$ cat src/rtl/instr_fetch_queue.sv
// Fetch front end: credit-limited imem requests, an in-order tag queue and a small instruction FIFO.
// Optional macro IFQ_BYPASS_EN forwards a response straight to decode when the FIFO is empty.
module instr_fetch_queue #(
   parameter int unsigned DEPTH     = 4,
   parameter logic [31:0] RESET_PC  = 32'h0000_0000,
   parameter logic [31:0] NOP_INSTR = 32'h0000_0013
) (
   input  logic        clk,
   input  logic        rst,
   input  logic        stall,
   input  logic        redirect_valid,
   input  logic [31:0] redirect_pc,
   output logic        imem_req_valid,
   input  logic        imem_req_ready,
   output logic [31:0] imem_req_addr,
   input  logic        imem_resp_valid,
   input  logic [31:0] imem_resp_data,
   output logic        instr_valid,
   output logic [31:0] instr,
   output logic [31:0] instr_pc,
   output logic [31:0] instr_pc_plus4
);
   localparam int unsigned AW = $clog2(DEPTH);
   localparam int unsigned CW = AW + 1;
   localparam int unsigned SW = AW + 2;
   localparam int unsigned DW = 16;
   localparam logic [SW-1:0] DEPTH_L = SW'(DEPTH);

   logic [31:0]   fetch_pc_q, fetch_pc_d;
   logic [31:0]   fifo_data_q [DEPTH];
   logic [31:0]   fifo_pc_q   [DEPTH];
   logic [31:0]   tag_pc_q    [DEPTH];
   logic [AW-1:0] fifo_rd_q, fifo_rd_d, fifo_wr_q, fifo_wr_d;
   logic [AW-1:0] tag_rd_q, tag_rd_d, tag_wr_q, tag_wr_d;
   logic [CW-1:0] fifo_cnt_q, fifo_cnt_d, outst_q, outst_d;
   logic [DW-1:0] drop_q, drop_d;

   logic [SW-1:0] credit_sum_s;
   logic          credit_ok_s, hs_s, resp_any_s, resp_live_s, resp_drop_s;
   logic          fifo_nonempty_s, fifo_push_s, fifo_pop_s, bypass_s;
   logic          unused_ok_s;

   assign unused_ok_s     = &{1'b0, redirect_pc[1:0]};
   assign credit_sum_s    = SW'(fifo_cnt_q) + SW'(outst_q);
   assign credit_ok_s     = credit_sum_s < DEPTH_L;
   assign imem_req_valid  = credit_ok_s && !redirect_valid && rst;
   assign imem_req_addr   = fetch_pc_q;
   assign hs_s            = imem_req_valid && imem_req_ready;
   assign resp_any_s      = imem_resp_valid && ((drop_q != DW'(0)) || (outst_q != CW'(0)));
   assign resp_drop_s     = imem_resp_valid && (drop_q != DW'(0));
   // Live responses belong to the current path; stray beats with no credit are ignored.
   assign resp_live_s     = imem_resp_valid && (drop_q == DW'(0)) && (outst_q != CW'(0));
   assign fifo_nonempty_s = fifo_cnt_q != CW'(0);

`ifdef IFQ_BYPASS_EN
   assign bypass_s = !fifo_nonempty_s && !stall && !redirect_valid && resp_live_s;
`else
   assign bypass_s = 1'b0;
`endif

   assign fifo_push_s = resp_live_s && !bypass_s && !redirect_valid;
   assign fifo_pop_s  = fifo_nonempty_s && !stall && !redirect_valid;

   // Head presentation to decode.
   always_comb begin
      instr_valid = 1'b0;
      instr       = NOP_INSTR;
      instr_pc    = 32'h0000_0000;
      if (bypass_s) begin
         instr_valid = 1'b1;
         instr       = imem_resp_data;
         instr_pc    = tag_pc_q[tag_rd_q];
      end else if (fifo_nonempty_s) begin
         instr_valid = 1'b1;
         instr       = fifo_data_q[fifo_rd_q];
         instr_pc    = fifo_pc_q[fifo_rd_q];
      end else begin
         instr_valid = 1'b0;
         instr       = NOP_INSTR;
         instr_pc    = 32'h0000_0000;
      end
   end

   assign instr_pc_plus4 = instr_pc + 32'd4;

   // Next-state: a redirect turns every in-flight request into a drop and restarts at the target.
   always_comb begin
      fetch_pc_d = fetch_pc_q;
      fifo_rd_d  = fifo_rd_q;
      fifo_wr_d  = fifo_wr_q;
      fifo_cnt_d = fifo_cnt_q;
      tag_rd_d   = tag_rd_q;
      tag_wr_d   = tag_wr_q;
      outst_d    = outst_q;
      drop_d     = drop_q;
      if (redirect_valid) begin
         fetch_pc_d = {redirect_pc[31:2], 2'b00};
         fifo_rd_d  = AW'(0);
         fifo_wr_d  = AW'(0);
         fifo_cnt_d = CW'(0);
         tag_rd_d   = AW'(0);
         tag_wr_d   = AW'(0);
         outst_d    = CW'(0);
         drop_d     = drop_q + DW'(outst_q) - DW'(resp_any_s);
      end else begin
         fetch_pc_d = hs_s ? fetch_pc_q + 32'd4 : fetch_pc_q;
         tag_wr_d   = hs_s ? tag_wr_q + AW'(1) : tag_wr_q;
         tag_rd_d   = resp_live_s ? tag_rd_q + AW'(1) : tag_rd_q;
         outst_d    = outst_q + CW'(hs_s) - CW'(resp_live_s);
         drop_d     = resp_drop_s ? drop_q - DW'(1) : drop_q;
         fifo_wr_d  = fifo_push_s ? fifo_wr_q + AW'(1) : fifo_wr_q;
         fifo_rd_d  = fifo_pop_s ? fifo_rd_q + AW'(1) : fifo_rd_q;
         fifo_cnt_d = fifo_cnt_q + CW'(fifo_push_s) - CW'(fifo_pop_s);
      end
   end

   // Control state registers with synchronous active-low reset.
   always_ff @(posedge clk) begin
      if (!rst) begin
         fetch_pc_q <= RESET_PC;
         fifo_rd_q  <= AW'(0);
         fifo_wr_q  <= AW'(0);
         fifo_cnt_q <= CW'(0);
         tag_rd_q   <= AW'(0);
         tag_wr_q   <= AW'(0);
         outst_q    <= CW'(0);
         drop_q     <= DW'(0);
      end else begin
         fetch_pc_q <= fetch_pc_d;
         fifo_rd_q  <= fifo_rd_d;
         fifo_wr_q  <= fifo_wr_d;
         fifo_cnt_q <= fifo_cnt_d;
         tag_rd_q   <= tag_rd_d;
         tag_wr_q   <= tag_wr_d;
         outst_q    <= outst_d;
         drop_q     <= drop_d;
      end
   end

   // Storage arrays; contents are qualified by the pointers, so no reset is needed.
   always_ff @(posedge clk) begin
      if (hs_s) begin
         tag_pc_q[tag_wr_q] <= fetch_pc_q;
      end
      if (fifo_push_s) begin
         fifo_data_q[fifo_wr_q] <= imem_resp_data;
         fifo_pc_q[fifo_wr_q]   <= tag_pc_q[tag_rd_q];
      end
   end

`ifndef SYNTHESIS
   instr_fetch_queue_chk u_chk (
      .clk        (clk),
      .rst        (rst),
      .resp_valid (imem_resp_valid),
      .idle       ((drop_q == DW'(0)) && (outst_q == CW'(0)))
   );
`endif
endmodule

// Protocol checker: a response beat must always correspond to an issued request.
module instr_fetch_queue_chk (
   input logic clk,
   input logic rst,
   input logic resp_valid,
   input logic idle
);
   a_resp_has_credit : assert property (@(posedge clk) disable iff (!rst) !(resp_valid && idle));
endmodule

$ cat config.mk
export PLATFORM = asap7
export DESIGN_NAME = instr_fetch_queue
export DESIGN_NICKNAME = d
export VERILOG_FILES = /design/src/rtl/instr_fetch_queue.sv
export SDC_FILE = /design/constraint.sdc
export NUM_CORES = 1
export LEC_CHECK = 0
export ABC_CLOCK_PERIOD_IN_PS = 680
export BUFFER_PORTS_ARGS = -buffer_cell BUFx2_ASAP7_75t_R
export CAP_MARGIN = 15
export CORE_ASPECT_RATIO = 2
export CORE_UTILIZATION = 37
export CORNER = TC
export CTS_CLUSTER_SIZE = 14
export DETAILED_ROUTE_END_ITERATION = 8
export MAX_ROUTING_LAYER = M5
export SETUP_SLACK_MARGIN = 10.0
export SLEW_MARGIN = 10
export SYNTH_ARGS = -nofsm -noshare
export SYNTH_HDL_FRONTEND = slang
export SYNTH_HIERARCHICAL = 1
export SYNTH_MINIMUM_KEEP_SIZE = 0
export SYNTH_SLANG_ARGS = --single-unit
$ cat constraint.sdc
# times in ps, capacitances in fF
create_clock -name clk -period 680 [get_ports clk]
set_clock_uncertainty 5 [all_clocks]
set_input_delay 68 -clock clk [delete_from_list [all_inputs] [get_ports clk]]
set_output_delay 68 -clock clk [all_outputs]
set_load 0.5 [all_outputs]
==> qor.yml, run 1 <==
global_routing:
  m2_usage: 0.187
  grt_usage: 0.115
  grt_pass1_vias: 20800
  grt_pass1_wl_mm: 11.3
  use_m3: 0.201
  grt_max_degree: 70
  grt-busiest-layer: "M3"
  grt_use_m4: 0.0202
  grt_overflow: 0
yosys:
  synth_ff_type: "DFFHQNx1"
  ys_types: 35
  async_flop_share: 0
  syn_area_um2: 319
  syn_area_per_cell_um2: 0.123
  yosys_warnings: 32
  ys_seq_area_frac: 0.395
  synth-seq-cells: 432
  synthCells: 2585
power_and_ir_drop:
  power.total_mw: 1.86
  internal-power_mw: 1.37
  p_per_area_mw_per_mm2: 5360
  pwr-share-comb: 0.181
  ir_drop_mv: 2.68
  seqPwrFrac: 0.468
  clock_power_share: 0.352
  switchingPower_uw: 490
  leakagePower_nw: 366
  swShare: 0.263
floorplanning:
  die_area_um2: 990
  chipWidth_um: 22.8
  design.core.area_um2: 854
  start_util: 0.373
  fp.dieH_um: 43.5
  std_cell_rows: 153
  io_pins: 200
final_layout:
  final_util: 0.407
  seqCellArea_um2: 126
  finalNonFillerCells: 3030
  final.fill_count: 4073
  multi_input_area_um2: 166
  fin_area_um2: 348
  antennaDiodeCount: 0
  drive_gt1_frac: 0.388
  nNetsFinal: 2781
  syn_to_final_growth_pct: 9.16
clocking:
  clkTransAtPathRegs_ps: 14
  cts_buffer_depth: 3
  htreeDepth: 2
  cts_tree: "built"
  clock_latency_ps: 96
  cts_buffers: 36
  cts.sinks: 432
  clockRootBuffer: "BUFx8"
place:
  preCtsSetupSlack_ps: 110
  post_dp_cell_area_um2: 330
  port_buffers: 191
  dp_hpwl_mm: 5.08
  place_congestion: 0.562
  dp_cells: 2916
drt:
  avgRoutedWirePerCell_um: 2.45
  drt.antenna.violating_nets: 0
  routed_wl_mm: 7.42
  vias: 22100
  drc: 0
  drt_first_pass_iters: 4
  vias_per_cell: 7.29
  drtIter0Drc: 459
timing:
  rsz0062_at_grt: "false"
  slew_viol_final: 0
  period_share: 0.932
  timing.slew.headroom: 0.277
  setup_violations: 0
  final-hold-violation-count: 0
  fin_tns_setup_ps: 0
  clock.fmax_mhz: 1580
  worst_slew_pin_slew_ps: 231
  hold_ws_ps: 8.38
  finalCriticalPeriod_ps: 634
  fin_ws_ps: 46.0
critical_path:
  crit_top_cell: "AND4x1"
  cpMaxStageDelayCell: "DFFHQNx3"
  cp.arrival_ps: 561
  worst-setup-path-type: "reg -> out"
  path_cells: "BUFx10 > NAND2x1 > OA211x2 > OA21x2 > AND4x1 > AND5x1 > AND4x1 > AND3x1 > XOR2x2 > BUFx2"
  crit_family: "simple AND/OR/NAND/NOR gates"
  cp.buffers_inverters: 2
  critPathCaptureType: "output port"
  critPathMaxStageDelay_ps: 90
  cp_max_fo: 47
  required_ps: 607
  cp-start-kind: "flip-flop"
outcome:
  status: "completed"
flow_run:
  cap_viol_max_count: 0
hold_path:
  hold_class: "in -> reg"
==> logic make-up after synthesis <==
kind of cell             after synthesis  share of synthesized area
AO/OA/AOI/OAI                        857                      0.275
adder cells (fa/ha/maj)                5                    0.00275
flip-flops                           432                      0.395
buffers and inverters                467                     0.0839
other                                  1                   0.000137
XOR/XNOR                              57                     0.0287
AND/OR/NAND/NOR                      766                      0.214
==> cell usage in the layout, fill, tap and decap left out, types with 4 or more instances in the layout <==
master / synthesis / routed
DFFHQNx1: 432 / 429
NAND2x1: 375 / 375
OA21x2: 375 / 375
AO21x1: 266 / 266
BUFx2: 210 / 259
INVx1: 254 / 250
OA211x2: 143 / 143
NOR2x1: 111 / 111
AND2x2: 100 / 100
OR3x1: 60 / 60
AND3x1: 54 / 54
BUFx3: 2 / 40
XNOR2x2: 39 / 39
BUFx16f: 0 / 31
AO32x1: 25 / 25
OR2x2: 22 / 22
AND4x1: 21 / 21
XOR2x2: 17 / 17
OAI21x1: 12 / 12
AO22x1: 11 / 11
AOI21x1: 10 / 10
OR5x1: 7 / 7
AOI211x1: 6 / 6
AND5x1: 6 / 6
TIELOx1: 1 / 6
BUFx6f: 1 / 6
NAND3x1: 5 / 5
BUFx8: 0 / 5
INVx2: 0 / 4
OR4x1: 4 / 4
==> flip-flops by register name, indices dropped and copies added, names as in the netlist, 3 cells and up, named ones only <==
| name | count |
|---|---|
| fifo_data_q | 128 |
| imem_req_addr | 30 |
| fifo_cnt_q | 3 |
| fifo_pc_q | 120 |
| outst_q | 3 |
| drop_q | 16 |
| tag_pc_q | 120 |
==> worst paths after layout <==
path,slack [ps],endpoint,cells after the start,startpoint
setup / recovery,46,instr_pc_plus4[31],10,flip-flop
hold / removal,8,imem_req_addr[29]$_SDFFE_PN0P_,3,redirect_pc[29]
setup reg to reg,131,drop_q[10]$_SDFFE_PN0P_,13,drop_q[7]$_SDFFE_PN0P_
hold reg to reg,48,fifo_pc_q[0][4]$_DFFE_PP_,1,fifo_pc_q[0][4]$_DFFE_PP_
==> layer usage <==
layer  wire [um]  part of all wire
M2          2770              0.37
M3          3940              0.53
M4           557             0.075
M5           157             0.021
M6             0                 0
M7             0                 0
==> synth_stat cells (all sizes together), types with 21 or more instances <==
| cell | number | area [um2] |
|---|---|---|
| BUF | 213 | 15.6 |
| XNOR2 | 40 | 6.43 |
| OR3 | 60 | 5.25 |
| AND3 | 54 | 4.72 |
| OR2 | 22 | 1.92 |
| NAND2 | 375 | 32.8 |
| OA211 | 143 | 16.7 |
| AO32 | 25 | 2.92 |
| INV | 254 | 11.1 |
| NOR2 | 111 | 9.71 |
| AO21 | 266 | 23.3 |
| AND4 | 21 | 2.14 |
| OA21 | 375 | 38.3 |
| AND2 | 100 | 8.75 |
| DFFHQN | 432 | 126 |
==> final cells by class <==
type / instances / area share
multi-input combinational: 1685 / 0.477
sequential: 432 / 0.362
timing repair buffer: 293 / 0.0651
clock buffer: 51 / 0.0344
inverter: 254 / 0.0321
tap: 306 / 0.0257
clock inverter: 3 / 0.00277
tie: 6 / 0.000754
==> power groups by stage <==
stage / registers, mW / logic, mW / clock network (mW)
3_5_place_dp: 0.893 / 0.331 / 0
2_1_floorplan: 0.869 / 0.311 / 0
4_1_cts: 0.872 / 0.337 / 0.666
6_report: 0.872 / 0.337 / 0.656
3_3_place_gp: 0.892 / 0.327 / 0
5_1_grt: 0.874 / 0.353 / 0.687
==> tightest hold or removal path, cell delays in order <==
cell and delay (ps):
BUFx2 15, AO32x1 19, AO21x1 19
==> what timing repair did <==
action                                  4_1_cts  5_1_grt
endpoints found under the setup margin        2        1
setup buffers                                 1        5
hold buffers                                 54        0
endpoints found under the hold margin       109        0
resized for setup                             1        0
(Power assumes the default switching activity.)
==> inputs of run 2 (changes only) <==
CORE_UTILIZATION = 40   (was 37)
==> qor.yml, run 2 (synthesis results as in run 1) <==
critical_path:
  rr_endpoint: "drop_q[10]$_SDFFE_PN0P_"  # unchanged
  required_ps: 607  # about the same
  cp.arrival_ps: 571  # was 561 ps
  rr_worst_depth: 13  # unchanged
  rrSetupSlack_ps: 136  # was 131 ps
  cp_max_fo: 60  # was 47
  worst-setup-path-type: "reg -> out"  # unchanged
  cp-start-kind: "flip-flop"  # unchanged
  r2r_start: "drop_q[5]$_SDFFE_PN0P_"  # was drop_q[7]$_SDFFE_PN0P_
  critPathCaptureType: "output port"  # unchanged
floorplanning:
  fp.dieH_um: 41.9  # was 43.5 um
  chipWidth_um: 22.0  # was 22.8 um
  die_area_um2: 920  # was 990 um2
  design.core.area_um2: 791  # was 854 um2
  std_cell_rows: 147  # was 153
  io_pins: 200  # unchanged
  start_util: 0.403  # was 0.373
timing:
  rsz0062_at_grt: "false"  # unchanged
  final-hold-violation-count: 0  # unchanged
  setup_violations: 0  # unchanged
  timing.slew.headroom: 0.307  # was 0.277
  finalCriticalPeriod_ps: 644  # was 634 ps
  slew_viol_final: 0  # unchanged
  worst_slew_pin_slew_ps: 222  # was 231 ps
  clock.fmax_mhz: 1550  # was 1580 MHz
  fin_tns_setup_ps: 0  # unchanged
  period_share: 0.948  # was 0.932
power_and_ir_drop:
  power.total_mw: 1.87  # was 1.86 mW
  internal-power_mw: 1.38  # was 1.37 mW
  pwr-share-comb: 0.179  # was 0.181
  seqPwrFrac: 0.467  # was 0.468
  ir_drop_mv: 1.98  # was 2.68 mV
  switchingPower_uw: 485  # was 490 uW
  clock_power_share: 0.354  # was 0.352
  leakagePower_nw: 366  # about the same
  swShare: 0.260  # was 0.263
  p_per_area_mw_per_mm2: 5380  # was 5360 mW/mm2
clocking:
  htreeDepth: 2  # unchanged
  cts_tree: "built"  # unchanged
  cts.sinks: 432  # unchanged
  cts_buffer_depth: 3  # unchanged
  postCtsResizedCells: 0  # was 1
  clockRootBuffer: "BUFx8"  # unchanged
  cts_buffers: 36  # unchanged
  clkTransAtPathRegs_ps: 14  # about the same
  clock_latency_ps: 95  # was 96 ps
place:
  dp_cells: 2906  # was 2916
  dp_hpwl_mm: 4.95  # was 5.08 mm
  port_buffers: 191  # unchanged
  place_congestion: 0.573  # was 0.562
drt:
  vias_per_cell: 7.35  # was 7.29
  drtIter0Drc: 468  # was 459
  routed_wl_mm: 7.25  # was 7.42 mm
  wl_m3_mm: 3.83  # was 3.94 mm
  wl_m4_um: 517  # was 557 um
  top_layer: "M5"  # unchanged
  avgRoutedWirePerCell_um: 2.41  # was 2.45 um
  drt_first_pass_iters: 4  # unchanged
  vias: 22200  # was 22100
  drt.antenna.violating_nets: 0  # unchanged
  m2Wirelength_mm: 2.73  # was 2.77 mm
  drc: 0  # unchanged
flow_run:
  cap_viol_max_count: 0  # unchanged
final_layout:
  regMostFlops: "fifo_data_q"  # unchanged
  drive_gt1_frac: 0.386  # was 0.388
  nNetsFinal: 2770  # was 2781
  finalNonFillerCells: 3014  # was 3030
  largest_registers: "fifo_data_q x128, fifo_pc_q x120, tag_pc_q x120"  # unchanged
  syn_to_final_growth_pct: 8.85  # was 9.16%
  layout_common_cells: "429 x DFFHQNx1, 375 x NAND2x1, 375 x OA21x2"  # unchanged
  layout_commonest_cell: "DFFHQNx1"  # unchanged
  antennaDiodeCount: 0  # unchanged
  largest_reg_flops: 128  # unchanged
hold_path:
  min_to: "imem_req_addr[15]$_SDFFE_PN0P_"  # was imem_req_addr[29]$_SDFFE_PN0P_
  holdPathStages: 3  # unchanged
  hold_class: "in -> reg"  # unchanged
  hp-start: "redirect_pc[15]"  # was redirect_pc[29]
global_routing:
  grt_overflow: 0  # unchanged
  grt_max_degree: 67  # was 70
  grt_usage: 0.121  # was 0.115
  grt_pass1_wl_mm: 11.0  # was 11.3 mm
  grt_pass1_vias: 20900  # was 20800
outcome:
  status: "completed"  # unchanged
run 2: per-layer routing:
metal,vias to the layer above,GRT usage
M6,0,-
M4,130,0.0179
M5,0,0.0185
M1,8809,-
M7,-,-
M3,1046,0.210
M2,12200,0.199
run 2: what timing repair did:
| action | in CTS | in global routing |
|---|---|---|
| endpoints found under the setup margin | 0 | 4 |
| setup buffers | 0 | 1 |
| endpoints found under the hold margin | 107 | 2 |
| hold buffers | 44 | 2 |
run 2: area by class of cell:
| type | count | area (um2) |
|---|---|---|
| fill | 3856 | 444 |
| multi-input combinational | 1685 | 166 |
| sequential | 432 | 126 |
| timing repair buffer | 282 | 21.9 |
| clock buffer | 59 | 12.5 |
| inverter | 254 | 11.2 |
| tap | 294 | 8.57 |
| clock inverter | 2 | 0.525 |
| tie | 6 | 0.262 |
run 2: worst max-delay path: stages, from the launching register on:
cell and delay, ps:
DFFHQNx3 94, BUFx10 48, NAND2x1 26, OA211x2 30, OA21x2 30, AND3x1 42
AND5x1 50, AND4x1 46, AND3x1 30, XOR2x2 28, BUFx2 19
run 2: stage by stage:
step	util	cell area (um2)	hold slack, ps	setup slack (ps)
3_5_place_dp	0.418	330	47.8	120
3_3_place_gp	0.418	330	47.6	123
6_report	0.439	347	7.94	35.5
4_1_cts	0.438	347	1.49	13.3
2_1_floorplan	-	319	45.9	190
5_1_grt	0.439	347	0.161	12.9
run 2: power groups by stage:
stage	clock network (mW)	registers, mW	logic, mW
finish	0.660	0.872	0.335
global route	0.691	0.874	0.350
CTS	0.670	0.872	0.334
detailed placement	0	0.893	0.328
global placement	0	0.892	0.326
floorplan	0	0.869	0.311
run 2: how the worst max path moves through the flow:
stage               cells after the start  slack, ps                 endpoint              startpoint
detailed placement                     10        120       instr_pc_plus4[27]               flip-flop
CTS                                    10         13       instr_pc_plus4[27]               flip-flop
finish                                 10         36       instr_pc_plus4[31]               flip-flop
global placement                       10        123       instr_pc_plus4[27]               flip-flop
global route                           10         13       instr_pc_plus4[27]               flip-flop
floorplan                              14        190  drop_q[10]$_SDFFE_PN0P_  drop_q[3]$_SDFFE_PN0P_
==> inputs of run 3 (changes only) <==
CORE_ASPECT_RATIO = not set   (was 2)
==> qor.yml, run 3 (synthesis results as in run 1) <==
final_layout:
  finalNonFillerCells: 2989  # was 3014
  largest_registers: "fifo_data_q x128, fifo_pc_q x120, tag_pc_q x120"  # unchanged
  antennaDiodeCount: 0  # unchanged
  layout_common_cells: "429 x DFFHQNx1, 375 x NAND2x1, 375 x OA21x2"  # unchanged
  regMostFlops: "fifo_data_q"  # unchanged
  drive_gt1_frac: 0.388  # was 0.386
  fin_area_um2: 348  # was 347 um2
  layout_commonest_cell: "DFFHQNx1"  # unchanged
  nNetsFinal: 2778  # was 2770
  largest_reg_flops: 128  # unchanged
  syn_to_final_growth_pct: 9.22  # was 8.85%
place:
  post_dp_cell_area_um2: 328  # was 330 um2
  place_congestion: 0.589  # was 0.573
  dp_hpwl_mm: 4.54  # was 4.95 mm
  dp_cells: 2860  # was 2906
  preCtsSetupSlack_ps: 117  # was 120 ps
  port_buffers: 191  # unchanged
critical_path:
  rr_worst_depth: 13  # unchanged
  rrSetupSlack_ps: 137  # was 136 ps
  critPathCaptureType: "output port"  # unchanged
  crit_top_cell: "AND4x1"  # was AND3x1
  cp.arrival_ps: 570  # was 571 ps
  cp_max_fo: 50  # was 60
  cpMaxStageDelayCell: "DFFHQNx3"  # unchanged
  required_ps: 607  # about the same
  rr_endpoint: "drop_q[10]$_SDFFE_PN0P_"  # unchanged
  worst-setup-path-type: "reg -> out"  # unchanged
  r2r_start: "drop_q[5]$_SDFFE_PN0P_"  # unchanged
  cp-start-kind: "flip-flop"  # unchanged
  path_cells: "BUFx6f > NAND2x1 > OA211x2 > AO21x1 > AND4x1 > AND5x1 > AND4x1 > AND3x1 > XOR2x2 > BUFx2"  # was BUFx10 > NAND2x1 > OA211x2 > OA21x2 > AND3x1 > AND5x1 > AND4x1 > AND3x1 > XOR2x2 > BUFx2
  critPathMaxStageDelay_ps: 89  # was 94 ps
power_and_ir_drop:
  p_per_area_mw_per_mm2: 5420  # was 5380 mW/mm2
  ir_drop_mv: 2.57  # was 1.98 mV
  leakagePower_nw: 369  # was 366 nW
timing:
  finalCriticalPeriod_ps: 643  # was 644 ps
  final-hold-violation-count: 0  # unchanged
  worst_slew_pin_slew_ps: 212  # was 222 ps
  fin_tns_setup_ps: 0  # unchanged
  hold_ws_ps: 7.46  # was 7.94 ps
  slew_viol_final: 0  # unchanged
  rsz0062_at_grt: "false"  # unchanged
  period_share: 0.946  # was 0.948
  timing.slew.headroom: 0.338  # was 0.307
  clock.fmax_mhz: 1550  # about the same
  setup_violations: 0  # unchanged
  fin_ws_ps: 36.8  # was 35.5 ps
drt:
  wl_m3_mm: 3.17  # was 3.83 mm
  drt.antenna.violating_nets: 0  # unchanged
  m2Wirelength_mm: 3.22  # was 2.73 mm
  wl_m4_um: 520  # was 517 um
  drtIter0Drc: 415  # was 468
  drc: 0  # unchanged
  routed_wl_mm: 7.05  # was 7.25 mm
  drt_first_pass_iters: 4  # unchanged
  avgRoutedWirePerCell_um: 2.36  # was 2.41 um
  vias: 22500  # was 22200
  vias_per_cell: 7.53  # was 7.35
floorplanning:
  design.core.area_um2: 792  # was 791 um2
  fp.dieH_um: 30.2  # was 41.9 um
  chipWidth_um: 30.2  # was 22.0 um
  io_pins: 200  # unchanged
  start_util: 0.403  # about the same
  std_cell_rows: 104  # was 147
  die_area_um2: 914  # was 920 um2
global_routing:
  grt_usage: 0.117  # was 0.121
  grt_max_degree: 129  # was 67
  grt_pass1_wl_mm: 10.9  # was 11.0 mm
  grt_overflow: 0  # unchanged
  grt_pass1_vias: 20600  # was 20900
clocking:
  clockRootBuffer: "BUFx8"  # unchanged
  cts_tree: "built"  # unchanged
  htreeDepth: 2  # unchanged
  cts_buffer_depth: 3  # unchanged
  cts.sinks: 432  # unchanged
  clkTransAtPathRegs_ps: 15  # was 14 ps
  cts_buffers: 36  # unchanged
  clock_latency_ps: 98  # was 95 ps
hold_path:
  min_to: "imem_req_addr[7]$_SDFFE_PN0P_"  # was imem_req_addr[15]$_SDFFE_PN0P_
  hold_class: "in -> reg"  # unchanged
  hp-start: "redirect_pc[7]"  # was redirect_pc[15]
  holdPathStages: 3  # unchanged
outcome:
  status: "completed"  # unchanged
flow_run:
  cap_viol_max_count: 0  # unchanged
run 3: changes by cell type in the layout (fill, tap and decap cells not counted), moves of 2 or more:
cell / delta
BUFx3: -7
BUFx24: +2
BUFx2: +11
CKINVDCx20: +2
run 3: area by class of cell:
class,count,area [um2]
inverters,254,11.2
tie cells,6,0.262
clock buffers,58,12.5
clock inverters,3,1.49
flip-flops and latches,432,126
fillers,3962,443
well taps,261,7.61
multi-input cells,1685,166
repair buffers,290,23.1
run 3: timing repair:
action	4_1_cts	5_1_grt
gates cloned	0	0
endpoints found under the hold margin	112	0
setup buffers	0	8
resized for setup	1	1
hold buffers	58	0
setup endpoints to repair	1	6
run 3: worst max-delay path: cells and delay by family (launching register included):
family | cells | cell delay, ps
and+or+nand+nor | 5 | 205
DFF | 1 | 89
buffers and inverters | 2 | 56
AOI/OAI and AO/OA | 2 | 51
xor gates and xnor gates | 1 | 28
run 3: metal layers:
layer  GRT usage  part of all wire  up-vias
M6             -                 0        0
M4        0.0177             0.074      141
M7             -                 0        -
M3         0.171              0.45     1067
M1             -                 -     8824
M5        0.0147             0.020        0
M2         0.236              0.46    12500
run 3: worst max-delay path by stage:
stage	start	endpoint	slack, ps	cells after the start
floorplan	drop_q[3]$_SDFFE_PN0P_	drop_q[10]$_SDFFE_PN0P_	190	14
global placement	flip-flop	instr_pc_plus4[27]	122	10
detailed placement	flip-flop	instr_pc_plus4[27]	117	10
CTS	flip-flop	instr_pc_plus4[27]	15	9
global route	flip-flop	instr_pc_plus4[31]	18	10
finish	flip-flop	instr_pc_plus4[31]	37	10
run 3: power breakdown:
group | total [mW] | switching [mW] | internal, mW
Combinational | 0.336 | 0.151 | 0.185
Clock | 0.680 | 0.302 | 0.378
Sequential | 0.872 | 0.0473 | 0.824
Total | 1.89 | 0.500 | 1.39
run 3: per-stage QoR:
step,power (mW),utilization
6_report,1.89,0.440
5_1_grt,1.94,0.440
4_1_cts,1.89,0.438
3_5_place_dp,1.22,0.415
3_3_place_gp,1.22,0.415
2_1_floorplan,1.18,-
